<file path="src/rtl/lfsr_pkg.sv">
// Shared types for the LFSR sequencer: controller state encoding and default taps.
// No logic; imported by the controller and the LFSR core.
package lfsr_pkg;

    typedef enum logic [1:0] {
        IDLE = 2'd0,
        LOAD = 2'd1,
        RUN  = 2'd2,
        DONE = 2'd3
    } lfsr_state_e;

    // x^8 + x^6 + x^5 + x^4 + 1, maximal length for an 8-bit register
    localparam logic [7:0] LFSR_DEFAULT_TAPS = 8'hB8;

endpackage

</file>
<file path="src/rtl/lfsr_seq_ctrl_if.sv">
// Serial output stream of the LFSR sequencer: one bit per valid/ready handshake.
// The producer holds out_bit stable while out_valid is high and out_ready is low.
interface lfsr_seq_ctrl_if;

    logic out_bit;
    logic out_valid;
    logic out_ready;

    modport master (
        output out_bit,
        output out_valid,
        input  out_ready
    );

    modport slave (
        input  out_bit,
        input  out_valid,
        output out_ready
    );

endinterface

</file>
<file path="src/rtl/lfsr_core.sv">
// Fibonacci LFSR register: serial load (MSB first) or one feedback step per cycle.
// Single-cycle update; load_en wins over step_en; holds when neither is set.
module lfsr_core
    import lfsr_pkg::*;
#(
    parameter int              WIDTH = 8,
    parameter logic [WIDTH-1:0] TAPS = WIDTH'(LFSR_DEFAULT_TAPS)
) (
    input  logic             clk,
    input  logic             rst_n,
    input  logic             load_en,
    input  logic             load_bit,
    input  logic             step_en,
    output logic [WIDTH-1:0] state
);

    logic [WIDTH-1:0] state_q;
    logic [WIDTH-1:0] state_d;
    logic             feedback;

    always_comb begin
        feedback = ^(state_q & TAPS);
        state_d  = state_q;
        if (load_en) begin
            state_d = {state_q[WIDTH-2:0], load_bit};
        end else if (step_en) begin
            state_d = {state_q[WIDTH-2:0], feedback};
        end
    end

    always_ff @(posedge clk) begin
        if (!rst_n) begin
            state_q <= {1'b1, {(WIDTH-1){1'b0}}};
        end else begin
            state_q <= state_d;
        end
    end

    assign state = state_q;

endmodule

</file>
<file path="src/rtl/lfsr_seq_ctrl.sv">
// Loads a seed serially into an LFSR, then emits nbits output bits over a valid/ready stream.
// First out_valid WIDTH+1 cycles after start is accepted; output holds while out_ready is low.
module lfsr_seq_ctrl
    import lfsr_pkg::*;
#(
    parameter int               WIDTH = 8,
    parameter logic [WIDTH-1:0] TAPS  = WIDTH'(LFSR_DEFAULT_TAPS),
    parameter int               CNT_W = 16
) (
    input  logic                 clk,
    input  logic                 rst_n,
    input  logic                 start,
    input  logic                 abort,
    input  logic [WIDTH-1:0]     seed,
    input  logic [CNT_W-1:0]     nbits,
    lfsr_seq_ctrl_if.master      out_if,
    output logic                 busy,
    output logic                 done,
    output logic                 lockup,
    output logic [WIDTH-1:0]     state_q
);

    localparam int               LDW     = $clog2(WIDTH + 1);
    localparam logic [LDW-1:0]   LD_LAST = LDW'(WIDTH);
    localparam logic [CNT_W-1:0] CNT_ONE = CNT_W'(1);

    lfsr_state_e      st_q,     st_d;
    logic [WIDTH-1:0] seed_q,   seed_d;
    logic [CNT_W-1:0] cnt_q,    cnt_d;
    logic [LDW-1:0]   ld_q,     ld_d;
    logic             lockup_q, lockup_d;
    logic             load_en;
    logic             step_en;
    logic             hs;
    logic [WIDTH-1:0] lfsr_state;

    lfsr_core #(
        .WIDTH (WIDTH),
        .TAPS  (TAPS)
    ) u_core (
        .clk      (clk),
        .rst_n    (rst_n),
        .load_en  (load_en),
        .load_bit (seed_q[WIDTH-1]),
        .step_en  (step_en),
        .state    (lfsr_state)
    );

    always_comb begin
        st_d     = st_q;
        seed_d   = seed_q;
        cnt_d    = cnt_q;
        ld_d     = ld_q;
        lockup_d = lockup_q;
        load_en  = 1'b0;
        step_en  = 1'b0;
        hs       = (st_q == RUN) && out_if.out_ready && !abort;

        case (st_q)
            IDLE: begin
                if (start) begin
                    st_d     = LOAD;
                    seed_d   = seed;
                    cnt_d    = nbits;
                    ld_d     = '0;
                    lockup_d = 1'b0;
                end
            end
            LOAD: begin
                // WIDTH shift cycles, then one settle cycle that judges the loaded register
                if (abort) begin
                    st_d = IDLE;
                end else if (ld_q != LD_LAST) begin
                    load_en = 1'b1;
                    seed_d  = {seed_q[WIDTH-2:0], 1'b0};
                    ld_d    = ld_q + LDW'(1);
                end else if (lfsr_state == '0) begin
                    lockup_d = 1'b1;
                    st_d     = DONE;
                end else if (cnt_q == '0) begin
                    st_d = DONE;
                end else begin
                    st_d = RUN;
                end
            end
            RUN: begin
                if (abort) begin
                    st_d = IDLE;
                end else if (hs) begin
                    step_en = 1'b1;
                    if (cnt_q != '0) begin
                        cnt_d = cnt_q - CNT_ONE;
                    end
                    if (cnt_q == CNT_ONE) begin
                        st_d = DONE;
                    end
                end
            end
            DONE: begin
                st_d = IDLE;
            end
            default: begin
                st_d = IDLE;
            end
        endcase
    end

    always_ff @(posedge clk) begin
        if (!rst_n) begin
            st_q     <= IDLE;
            seed_q   <= '0;
            cnt_q    <= '0;
            ld_q     <= '0;
            lockup_q <= 1'b0;
        end else begin
            st_q     <= st_d;
            seed_q   <= seed_d;
            cnt_q    <= cnt_d;
            ld_q     <= ld_d;
            lockup_q <= lockup_d;
        end
    end

    assign out_if.out_bit   = lfsr_state[WIDTH-1];
    assign out_if.out_valid = (st_q == RUN);
    assign busy             = (st_q != IDLE);
    assign done             = (st_q == DONE);
    assign lockup           = lockup_q;
    assign state_q          = lfsr_state;

endmodule
</file>
<file path="src/flat_wrapper.sv">
// flat-port wrapper written by rule: the top's interface ports become plain ports
module lfsr_seq_ctrl_flat import lfsr_pkg::*;
#(
    parameter int               WIDTH = 8,
    parameter logic [WIDTH-1:0] TAPS  = WIDTH'(LFSR_DEFAULT_TAPS),
    parameter int               CNT_W = 16
)
  (clk, rst_n, start, abort, seed, nbits, busy, done, lockup, state_q, out_if_out_bit, out_if_out_valid, out_if_out_ready);
  lfsr_seq_ctrl_if out_if_i ();
  input  logic clk;
  input  logic rst_n;
  input  logic start;
  input  logic abort;
  input  logic [WIDTH-1:0] seed;
  input  logic [CNT_W-1:0] nbits;
  output logic busy;
  output logic done;
  output logic lockup;
  output logic [WIDTH-1:0] state_q;
  output wire logic [$bits(out_if_i.out_bit)-1:0] out_if_out_bit;
  output wire logic [$bits(out_if_i.out_valid)-1:0] out_if_out_valid;
  input wire logic [$bits(out_if_i.out_ready)-1:0] out_if_out_ready;
  assign out_if_out_bit = out_if_i.out_bit;
  assign out_if_out_valid = out_if_i.out_valid;
  assign out_if_i.out_ready = out_if_out_ready;
  lfsr_seq_ctrl #(.WIDTH(WIDTH), .TAPS(TAPS), .CNT_W(CNT_W)) u_core (.clk(clk), .rst_n(rst_n), .start(start), .abort(abort), .seed(seed), .nbits(nbits), .out_if(out_if_i), .busy(busy), .done(done), .lockup(lockup), .state_q(state_q));
endmodule
</file>
<file path="config.mk">
export PLATFORM = ihp-sg13g2
export DESIGN_NAME = lfsr_seq_ctrl_flat
export DESIGN_NICKNAME = d
export VERILOG_FILES = /design/src/rtl/lfsr_pkg.sv /design/src/rtl/lfsr_seq_ctrl_if.sv /design/src/rtl/lfsr_core.sv /design/src/rtl/lfsr_seq_ctrl.sv /design/src/flat_wrapper.sv
export SDC_FILE = /design/constraint.sdc
export NUM_CORES = 1
export LEC_CHECK = 0
export BUFFER_PORTS_ARGS = -buffer_cell sg13g2_buf_1
export CAP_MARGIN = 20
export CORE_MARGIN = 35
export CORE_UTILIZATION = 51
export DETAILED_ROUTE_END_ITERATION = 16
export MAX_ROUTING_LAYER = Metal4
export PLACE_DENSITY = 0.84
export SKIP_CTS_REPAIR_TIMING = 1
export SLEW_MARGIN = 20
export SYNTH_ARGS = -nofsm -noshare
export SYNTH_HDL_FRONTEND = slang
export SYNTH_SLANG_ARGS = --single-unit
</file>
<file path="constraint.sdc">
create_clock -name clk -period 1.9 [get_ports clk]
set_input_delay 0.285 -clock clk [delete_from_list [all_inputs] [get_ports clk]]
set_output_delay 0.285 -clock clk [all_outputs]
set_load 0.01 [all_outputs]
</file>
==> results of run 1 <==
## stage by stage
stage / power (mW) / cells
2_1_floorplan: 1.46 / 342
3_3_place_gp: 1.51 / 378
3_5_place_dp: 1.52 / 378
4_1_cts: 1.88 / 388
5_1_grt: 1.96 / 388
6_report: 1.88 / 388
## cell usage in the layout (no fill, tap or decap), types with 3 or more instances in the layout
master     n
a21oi_1   19
a21oi_2    3
a221oi_1   3
a22oi_1   12
and2_1    10
buf_1     67
buf_4      9
dfrbpq_1  39
inv_1     11
mux2_1    16
nand2_1   48
nand2b_1   7
nand3_1   13
nand4_1   16
nor2_1    14
nor2b_1    3
nor4_1     6
o21ai_1   32
or2_1      4
tiehi     39
## area by class of cell
type | count | area [sq um]
Multi-Input combinational cell | 222 | 2220
Fill cell | 498 | 3480
Inverter | 11 | 61.7
Sequential cell | 39 | 1910
Clock buffer | 9 | 131
Tie cell | 39 | 283
Clock inverter | 1 | 5.44
Timing Repair Buffer | 67 | 486
## worst min-delay path: cells and delay by family
kind | cells | cell delay [ps]
AO/OA/AOI/OAI | 1 | 70
buffers and inverters | 1 | 50
AND/OR/NAND/NOR | 1 | 40
## logic make-up (layout without fill, tap and decap cells)
family,after synthesis,count (layout),share of synthesized area
AND/OR/NAND/NOR,131,131,0.255
AO/OA/AOI/OAI,71,71,0.154
buffers and inverters,42,88,0.0941
flip-flops,39,39,0.418
multiplexers,16,16,0.0635
XOR/XNOR,4,4,0.0127
other,1,39,0.00159
## layer usage
metal / global-route usage / share of wire
Metal2: 0.121 / 0.51
Metal4: 0.000334 / 0.039
Metal3: 0.0762 / 0.45
Metal5: - / 0
## registers in the layout (all words and copies together) (netlist names)
| signal | cells |
|---|---|
| u_core.seed_q | 8 |
| u_core.st_q | 2 |
| u_core.ld_q | 4 |
| u_core.cnt_q | 16 |
| u_core.lockup | 1 |
| u_core.u_core.state | 8 |
## power by group through the flow
stage	combinational, mW	sequential (mW)	clock, mW
after global placement	0.293	1.22	0
after floorplan	0.251	1.21	0
final	0.304	1.21	0.365
after detailed placement	0.299	1.22	0
after global routing	0.338	1.21	0.407
after CTS	0.301	1.21	0.374
## how the worst max path moves through the flow
stage	endpoint	cells after the start	slack, ps	startpoint
3_5_place_dp	u_core.cnt_q[5]	7	320	u_core.st_q[1]
5_1_grt	u_core.cnt_q[14]	7	170	u_core.st_q[1]
6_report	u_core.cnt_q[5]	7	260	u_core.st_q[1]
2_1_floorplan	u_core.cnt_q[14]	9	740	u_core.st_q[1]
3_3_place_gp	u_core.cnt_q[9]	6	460	u_core.cnt_q[0]
4_1_cts	u_core.cnt_q[5]	7	300	u_core.st_q[1]
==> results by group, run 1 <==
Status
  • Status: finished, final reports clean

Yosys
  • Top-count cell post-synth: nand2_1
  • Synth Area per Inst: between 15 and 20 sq um
  • Most common flop cell mapped by yosys: dfrbpq_1
  • Syn Std Cell Area: approximately 4600 sq um
  • Most instantiated cells after synthesis: 48 x nand2_1, 39 x dfrbpq_1, 32 x o21ai_1
  • Top cells by area, synth: dfrbpq_1 42%, nand2_1 7.6%, mux2_1 6.4%
  • Syn Inst Count: a little over 300
  • Register area share after synthesis: 0.418
  • Area leader, netlist: dfrbpq_1
  • Yosys cell types: 34
  • Top-area cell type share of the netlist area: 0.418
  • YS warnings: 1
  • Synth Register Bits: 39

GRT
  • Number of global-route vias before repair: around 2300
  • Initial antenna violation count: 0
  • Pin count of the biggest net entering global routing: 9
  • Grt ovf: 0
  • GRT Overall Usage: 0.0666
  • Global-route wire length before repair: 14.7 mm

Layout
  • Layout cell share with drive strength beyond 1: 0.0438
  • Area growth, synth to finish: 11.6%
  • Fin area: just over 5000 sq um
  • Diodes inserted: 0
  • Core Util, Final: 0.594
  • Net count, final: between 400 and 500

Timing
  • Final Cycle Share: 0.862
  • Max Freq: slightly above 600 MHz
  • Final hold violations: 0
  • Post-Route Setup TNS: 0 ps
  • Final Max Tran Viols: 0
  • Clock skew: slightly below 6 ps
  • Final setup viols: 0
  • Max-fanout violation count: 0
  • Post-route worst setup slack: between 200 and 300 ps
  • Hold slack final: approximately 260 ps
  • Rel. slew slack: 0.808
  • Worst-margin pin slew: 483 ps
  • Unrepaired setup endpoints after global routing: false
  • Post-layout min period: between 1500 and 2000 ps

Power and ir drop
  • NetSw: 0.403 mW
  • Sw Ratio: 0.215
  • Max VDD drop: about 2.8 mV
  • Logic pwr share: 0.162
  • Pwr/cell area: ~370 nW/um^2
  • Clock Power Share: 0.194
  • Sequential fraction of design power: 0.643
  • Static Leak: 231 nW
  • Int Pwr: 1.47 mW

Drt
  • WL/cell: 24.1 um
  • Detail Route Antenna Nets: 0
  • Initial DRC Count: 90
  • Vias: around 2300
  • WL final: roughly 9.4 mm
  • Vias per inst: approximately 6.0
  • First-pass iteration count of the detailed router: 4
  • Routed wl Metal3: about 4.2 mm
  • WL Metal2: 4.78 mm
  • Metal4 Wirelength: around 370 um
  • DRC: 0

Clock tree
  • Clock Sinks: 39
  • Clock root cell: buf_4
  • CTS tree: built
  • Reg clk slew, reported paths: about 40 ps
  • Clk buf depth: 2
  • H-tree depth: 3
  • Clk Latency, worst-skew pair: 220 ps
  • Total CTS buffers: 9

Floorplanning
  • CORE AREA: 8580 sq um
  • # IOs: 42
  • Die ar.: around 27000 sq um
  • Die H: ~160 um
  • Initial Util: 0.533
  • Row count: 24
  • TAP cells: 0
  • Die span in x: 165 um

Flow run
  • MaxCap Viol Count: 0

Placement
  • Area post-placement: between 4000 and 5000 sq um
  • # port buffers: between 40 and 50
  • Global placement routability congestion: 0.622
  • Setup WS pre-CTS: ~320 ps
  • Hpwl dp: around 7.5 mm

Worst hold path
  • WHS Endpoint: u_core.seed_q[0]
  • Worst hold stages: 3
  • Worst hold path type: input pin to register
  • Hold Crit Start: seed[0]

Worst setup path
  • Worst R2R Path Depth: 7
  • Crit Path Max Fanout: 8
  • CP max stage cell: a21o_1
  • WP buf/inv: 2
  • Launch point of the worst reg-to-reg path: u_core.st_q[1]
  • Crit path kind: register to register
  • CP peak stage delay: 260 ps
  • Crit path arrival time: around 1700 ps
  • CP startpoint kind: register
  • CP top delay family: compound AO/OA/AOI/OAI gates
  • R2r endpoint: u_core.cnt_q[5]
  • Reg2reg setup slack: ~260 ps
  • Req. time, crit path: 2000 ps
  • CP cell instances: nand2b_1 > inv_2 > nand3b_1 > a21o_1 > buf_1 > a22oi_1 > o21ai_1
  • Worst Setup End Kind: register
Note: power is estimated with default switching activity, not from simulation.
==> run 2: changes to the inputs <==
--- a/config.mk
+++ b/config.mk
@@ -7,13 +7,15 @@
 export LEC_CHECK = 0
 export BUFFER_PORTS_ARGS = -buffer_cell sg13g2_buf_1
 export CAP_MARGIN = 20
+export CELL_PAD_IN_SITES_DETAIL_PLACEMENT = 0
+export CELL_PAD_IN_SITES_GLOBAL_PLACEMENT = 1
 export CORE_MARGIN = 35
-export CORE_UTILIZATION = 51
+export CORE_UTILIZATION = 49
 export DETAILED_ROUTE_END_ITERATION = 16
 export MAX_ROUTING_LAYER = Metal4
-export PLACE_DENSITY = 0.84
+export PLACE_DENSITY = 0.95
 export SKIP_CTS_REPAIR_TIMING = 1
-export SLEW_MARGIN = 20
+export SLEW_MARGIN = 25
 export SYNTH_ARGS = -nofsm -noshare
 export SYNTH_HDL_FRONTEND = slang
 export SYNTH_SLANG_ARGS = --single-unit
==> results by group, run 2 (synthesis results as in run 1) <==
Status
  • Status: finished, final reports clean

Layout
  • Diodes inserted: 0
  • Most frequent cells in the layout: 67 x buf_1, 48 x nand2_1, 39 x dfrbpq_1, 39 x tiehi, 32 x o21ai_1
  • Area growth, synth to finish: 11.8%
  • Leading cell type in the layout, fill and taps excluded: buf_1
  • Layout cell share with drive strength beyond 1: 0.0463
  • Flip-flop count of the largest register after layout: 16
  • Net count, final: roughly 420
  • Fin cells: between 300 and 400
  • Biggest register: u_core.cnt_q

Clock tree
  • CTS tree: built
  • H-tree depth: 3
  • Clk buf depth: 2
  • Total CTS buffers: 9
  • Clock Sinks: 39
  • Clock root cell: buf_4
  • Clk Latency, worst-skew pair: around 220 ps
  • Reg clk slew, reported paths: ~40 ps

Worst setup path
  • Worst Setup End Kind: register
  • Worst R2R Path Depth: 9
  • Crit Path Max Fanout: 8
  • R2r endpoint: u_core.cnt_q[6]
  • Reg2reg setup slack: 380 ps
  • Crit path arrival time: around 1600 ps
  • Crit path kind: register to register
  • Req. time, crit path: roughly 2000 ps
  • CP startpoint kind: register
  • Launch point of the worst reg-to-reg path: u_core.st_q[0]

Timing
  • Final setup viols: 0
  • Rel. slew slack: 0.810
  • Final hold violations: 0
  • Post-layout min period: around 1500 ps
  • Clock skew: around 5.5 ps
  • Worst-margin pin slew: roughly 480 ps
  • Final Cycle Share: 0.803
  • Final Max Tran Viols: 0
  • Max Freq: 656 MHz
  • Unrepaired setup endpoints after global routing: false
  • Post-Route Setup TNS: 0 ps
  • Max-fanout violation count: 0

Drt
  • Highest routing layer actually used: Metal4
  • Metal4 Wirelength: between 500 and 600 um
  • DRC: 0
  • WL Metal2: between 4 and 5 mm
  • Initial DRC Count: about 180
  • WL final: a little over 9 mm
  • Detail Route Antenna Nets: 0
  • WL/cell: around 24 um
  • Routed wl Metal3: about 4.2 mm
  • First-pass iteration count of the detailed router: 4
  • Vias per inst: 6.03
  • Vias: about 2300

Floorplanning
  • Row count: 24
  • Die span in x: ~170 um
  • Die H: approximately 170 um
  • Initial Util: 0.522
  • CORE AREA: approximately 8800 sq um
  • TAP cells: 0
  • Die ar.: roughly 28000 sq um
  • # IOs: 42

Power and ir drop
  • Max VDD drop: 2.40 mV
  • Static Leak: between 200 and 250 nW
  • Pwr/cell area: between 300 and 400 nW/um^2

Placement
  • Hpwl dp: about 7.3 mm
  • Global placement routability congestion: 0.621
  • # port buffers: 41
  • Dpl cells: around 380

GRT
  • GRT Overall Usage: 0.0625
  • Number of global-route vias before repair: 2356
  • Grt ovf: 0
  • Global-route wire length before repair: ~15 mm
  • Initial antenna violation count: 0
  • Pin count of the biggest net entering global routing: 9

Worst hold path
  • Worst hold stages: 3
  • Hold Crit Start: seed[0]
  • WHS Endpoint: u_core.seed_q[0]
  • Worst hold path type: input pin to register

Flow run
  • MaxCap Viol Count: 0
[run 2: cell count changes in the layout (fill, tap and decap cells not counted)]
| cell | change |
|---|---|
| buf_2 | +1 |
[run 2: cell type report]
class,instances,area (sq um)
fillers,492,3650
multi-input cells,222,2220
flip-flops and latches,39,1910
repair buffers,68,495
tie cells,39,283
clock buffers,9,131
inverters,11,61.7
clock inverters,1,5.44
[run 2: worst max-delay path by stage]
stage                         from          endpoint  slack (ps)  cells after the start
floorplan           u_core.st_q[1]  u_core.cnt_q[14]         740                      9
global placement    u_core.st_q[0]  u_core.cnt_q[10]         400                      9
detailed placement  u_core.st_q[0]   u_core.cnt_q[6]         410                      9
CTS                 u_core.st_q[0]   u_core.cnt_q[6]         380                      9
global route        u_core.st_q[0]  u_core.cnt_q[10]         230                      9
finish              u_core.st_q[0]   u_core.cnt_q[6]         380                      9
[run 2: power by group]
part           internal [mW]  switching [mW]  total (mW)
clock                  0.175           0.183       0.358
combinational          0.122           0.186       0.308
sequential              1.18          0.0300        1.21
[run 2: metrics by stage]
| stage | total power [mW] | instance area [sq um] | setup slack, ps | hold slack, ps | util |
|---|---|---|---|---|---|
| floorplan | 1.46 | 4840 | 735 | 272 | - |
| global placement | 1.52 | 4970 | 402 | 274 | 0.568 |
| detailed placement | 1.52 | 4970 | 406 | 280 | 0.568 |
| CTS | 1.88 | 5110 | 375 | 268 | 0.584 |
| global route | 1.96 | 5110 | 229 | 276 | 0.584 |
| finish | 1.87 | 5110 | 375 | 277 | 0.584 |
[run 2: worst max-delay path, stage by stage (launching register included)]
cell,delay (ps)
dfrbpq_1,240
nand2b_1,120
buf_1,180
buf_1,200
buf_1,160
buf_1,150
nand2_1,80
a21oi_1,80
nand3_1,120
o21ai_1,60
[run 2: layer usage]
metal   up-vias  GRT usage
Metal1     1219          -
Metal4        0          0
Metal2     1032      0.109
Metal3       94     0.0748
Metal5        -          -
==> run 3: changes to the inputs <==
--- a/config.mk
+++ b/config.mk
@@ -10,10 +10,10 @@
 export CELL_PAD_IN_SITES_DETAIL_PLACEMENT = 0
 export CELL_PAD_IN_SITES_GLOBAL_PLACEMENT = 1
 export CORE_MARGIN = 35
-export CORE_UTILIZATION = 49
+export CORE_UTILIZATION = 45
 export DETAILED_ROUTE_END_ITERATION = 16
 export MAX_ROUTING_LAYER = Metal4
-export PLACE_DENSITY = 0.95
+export PLACE_DENSITY = 0.92
 export SKIP_CTS_REPAIR_TIMING = 1
 export SLEW_MARGIN = 25
 export SYNTH_ARGS = -nofsm -noshare
==> constraint.sdc (replaced) <==
create_clock -name clk -period 1.51 [get_ports clk]
set_input_delay 0.2265 -clock clk [delete_from_list [all_inputs] [get_ports clk]]
set_output_delay 0.2265 -clock clk [all_outputs]
set_load 0.01 [all_outputs]
==> results by group, run 3 (synthesis results as in run 1) <==
Drt
  • Vias: roughly 2300
  • Vias per inst: 5.69
  • Initial DRC Count: 91
  • First-pass iteration count of the detailed router: 4
  • WL Metal2: 4.71 mm
  • WL final: between 8 and 9 mm
  • Detail Route Antenna Nets: 0
  • DRC: 0
  • Routed wl Metal3: 4.14 mm
  • WL/cell: around 22 um
  • Metal4 Wirelength: between 90 and 100 um

Timing
  • Post-layout min period: 1410 ps
  • Final setup viols: 0
  • Max Freq: just over 700 MHz
  • Final hold violations: 0
  • Rel. slew slack: 0.868
  • Post-Route Setup TNS: 0 ps
  • Final Cycle Share: 0.937
  • Worst-margin pin slew: between 300 and 400 ps
  • Clock skew: around 2.8 ps
  • Post-route worst setup slack: approximately 96 ps
  • Final Max Tran Viols: 0
  • Max-fanout violation count: 0
  • Hold slack final: about 210 ps

Worst setup path
  • R2r endpoint: u_core.cnt_q[11]
  • CP startpoint kind: register
  • WP buf/inv: 1
  • Crit Path Max Fanout: 6
  • Critical Path Source: u_core.cnt_q[7]
  • Levels on crit path: 6
  • Launch point of the worst reg-to-reg path: u_core.cnt_q[7]
  • Reg2reg setup slack: roughly 96 ps
  • CP peak stage delay: 240 ps
  • CP top delay family: simple AND/OR/NAND/NOR gates
  • Worst R2R Path Depth: 6
  • Worst Setup End Kind: register
  • CP cell instances: nor4_2 > and3_1 > a21o_1 > buf_1 > a22oi_1 > o21ai_1
  • Crit path kind: register to register
  • Req. time, crit path: roughly 1600 ps
  • CP max stage cell: and3_1
  • Crit path arrival time: 1490 ps

Placement
  • Hpwl dp: a little over 7 mm
  • Global placement routability congestion: roughly 0.62
  • # port buffers: between 40 and 50
  • Setup WS pre-CTS: roughly 120 ps

Layout
  • Area occupied by multi-input gates: ~2200 sq um
  • Reg area: roughly 1900 sq um
  • Net count, final: ~430
  • Layout cell share with drive strength beyond 1: 0.0477
  • Leading cell type in the layout, fill and taps excluded: buf_1
  • Area growth, synth to finish: 13.4%
  • Core Util, Final: 0.546
  • Biggest register: u_core.cnt_q
  • Filler cells: 568
  • Most frequent cells in the layout: 75 x buf_1, 48 x nand2_1, 39 x dfrbpq_1, 39 x tiehi, 32 x o21ai_1
  • Diodes inserted: 0
  • Flip-flop count of the largest register after layout: 16

Power and ir drop
  • Max VDD drop: ~4.5 mV
  • Static Leak: 284 nW
  • Total power draw: between 2 and 2.5 mW
  • Pwr/cell area: about 460 nW/um^2

GRT
  • Metal4 Use GR: 0
  • Global-route wire length before repair: 14.1 mm
  • Metal2 usage: 0.103
  • Initial antenna violation count: 0
  • Pin count of the biggest net entering global routing: 9
  • Number of global-route vias before repair: between 2000 and 2500
  • Grt ovf: 0
  • GRT Overall Usage: 0.0583
  • Metal3 Use GR: 0.0689
  • Grt peak-use layer: Metal2

Floorplanning
  • Row count: 25
  • # IOs: 42
  • Die span in x: about 170 um
  • TAP cells: 0
  • Die H: 171 um
  • Die ar.: a little under 30000 sq um
  • Initial Util: 0.482
  • CORE AREA: 9480 sq um

Clock tree
  • Total CTS buffers: 9
  • Clk Latency, worst-skew pair: approximately 220 ps
  • CTS tree: built
  • Clock Sinks: 39
  • Clk buf depth: 2
  • Reg clk slew, reported paths: 40 ps
  • H-tree depth: 3
  • Clock root cell: buf_4

Worst hold path
  • Hold Crit Start: seed[0]
  • WHS Endpoint: u_core.seed_q[0]
  • Worst hold path type: input pin to register
  • Worst hold stages: 3

Status
  • Status: finished, final reports clean

Flow run
  • MaxCap Viol Count: 0
[run 3: changes by cell type in the layout (fill, tap and decap cells not counted), sizes merged]
| cell | change |
|---|---|
| buf | +9 |
[run 3: worst max path at each step]
| stage | endpoint |
|---|---|
| 2_1_floorplan | u_core.cnt_q[14] |
| 3_3_place_gp | u_core.cnt_q[5] |
| 3_5_place_dp | u_core.cnt_q[4] |
| 4_1_cts | u_core.cnt_q[4] |
| 5_1_grt | u_core.cnt_q[11] |
| 6_report | u_core.cnt_q[11] |
[run 3: worst min-delay path: cells and delay by family]
family,cells,cell delay [ps]
AO/OA/AOI/OAI,1,70
buffers and inverters,1,50
AND/OR/NAND/NOR,1,40
[run 3: layer usage]
layer	vias up	part of all wire
Metal5	-	0
Metal1	1234	-
Metal3	23	0.46
Metal4	0	0.011
Metal2	1007	0.53
[run 3: metrics by stage]
step | std cells | area (sq um)
2_1_floorplan | 342 | 4840
3_3_place_gp | 384 | 5010
3_5_place_dp | 384 | 5010
4_1_cts | 394 | 5140
5_1_grt | 398 | 5180
6_report | 398 | 5180
[run 3: power by group]
group	total, mW	switching [mW]	internal [mW]
Clock	0.444	0.224	0.220
Combinational	0.394	0.230	0.164
Sequential	1.52	0.0391	1.48
[run 3: area by class of cell]
type	instances	share of cell area
clock buffer	9	0.0252
clock inverter	1	0.00105
sequential	39	0.369
tie	39	0.0546
multi-input combinational	222	0.429
inverter	11	0.0119
timing repair buffer	77	0.110
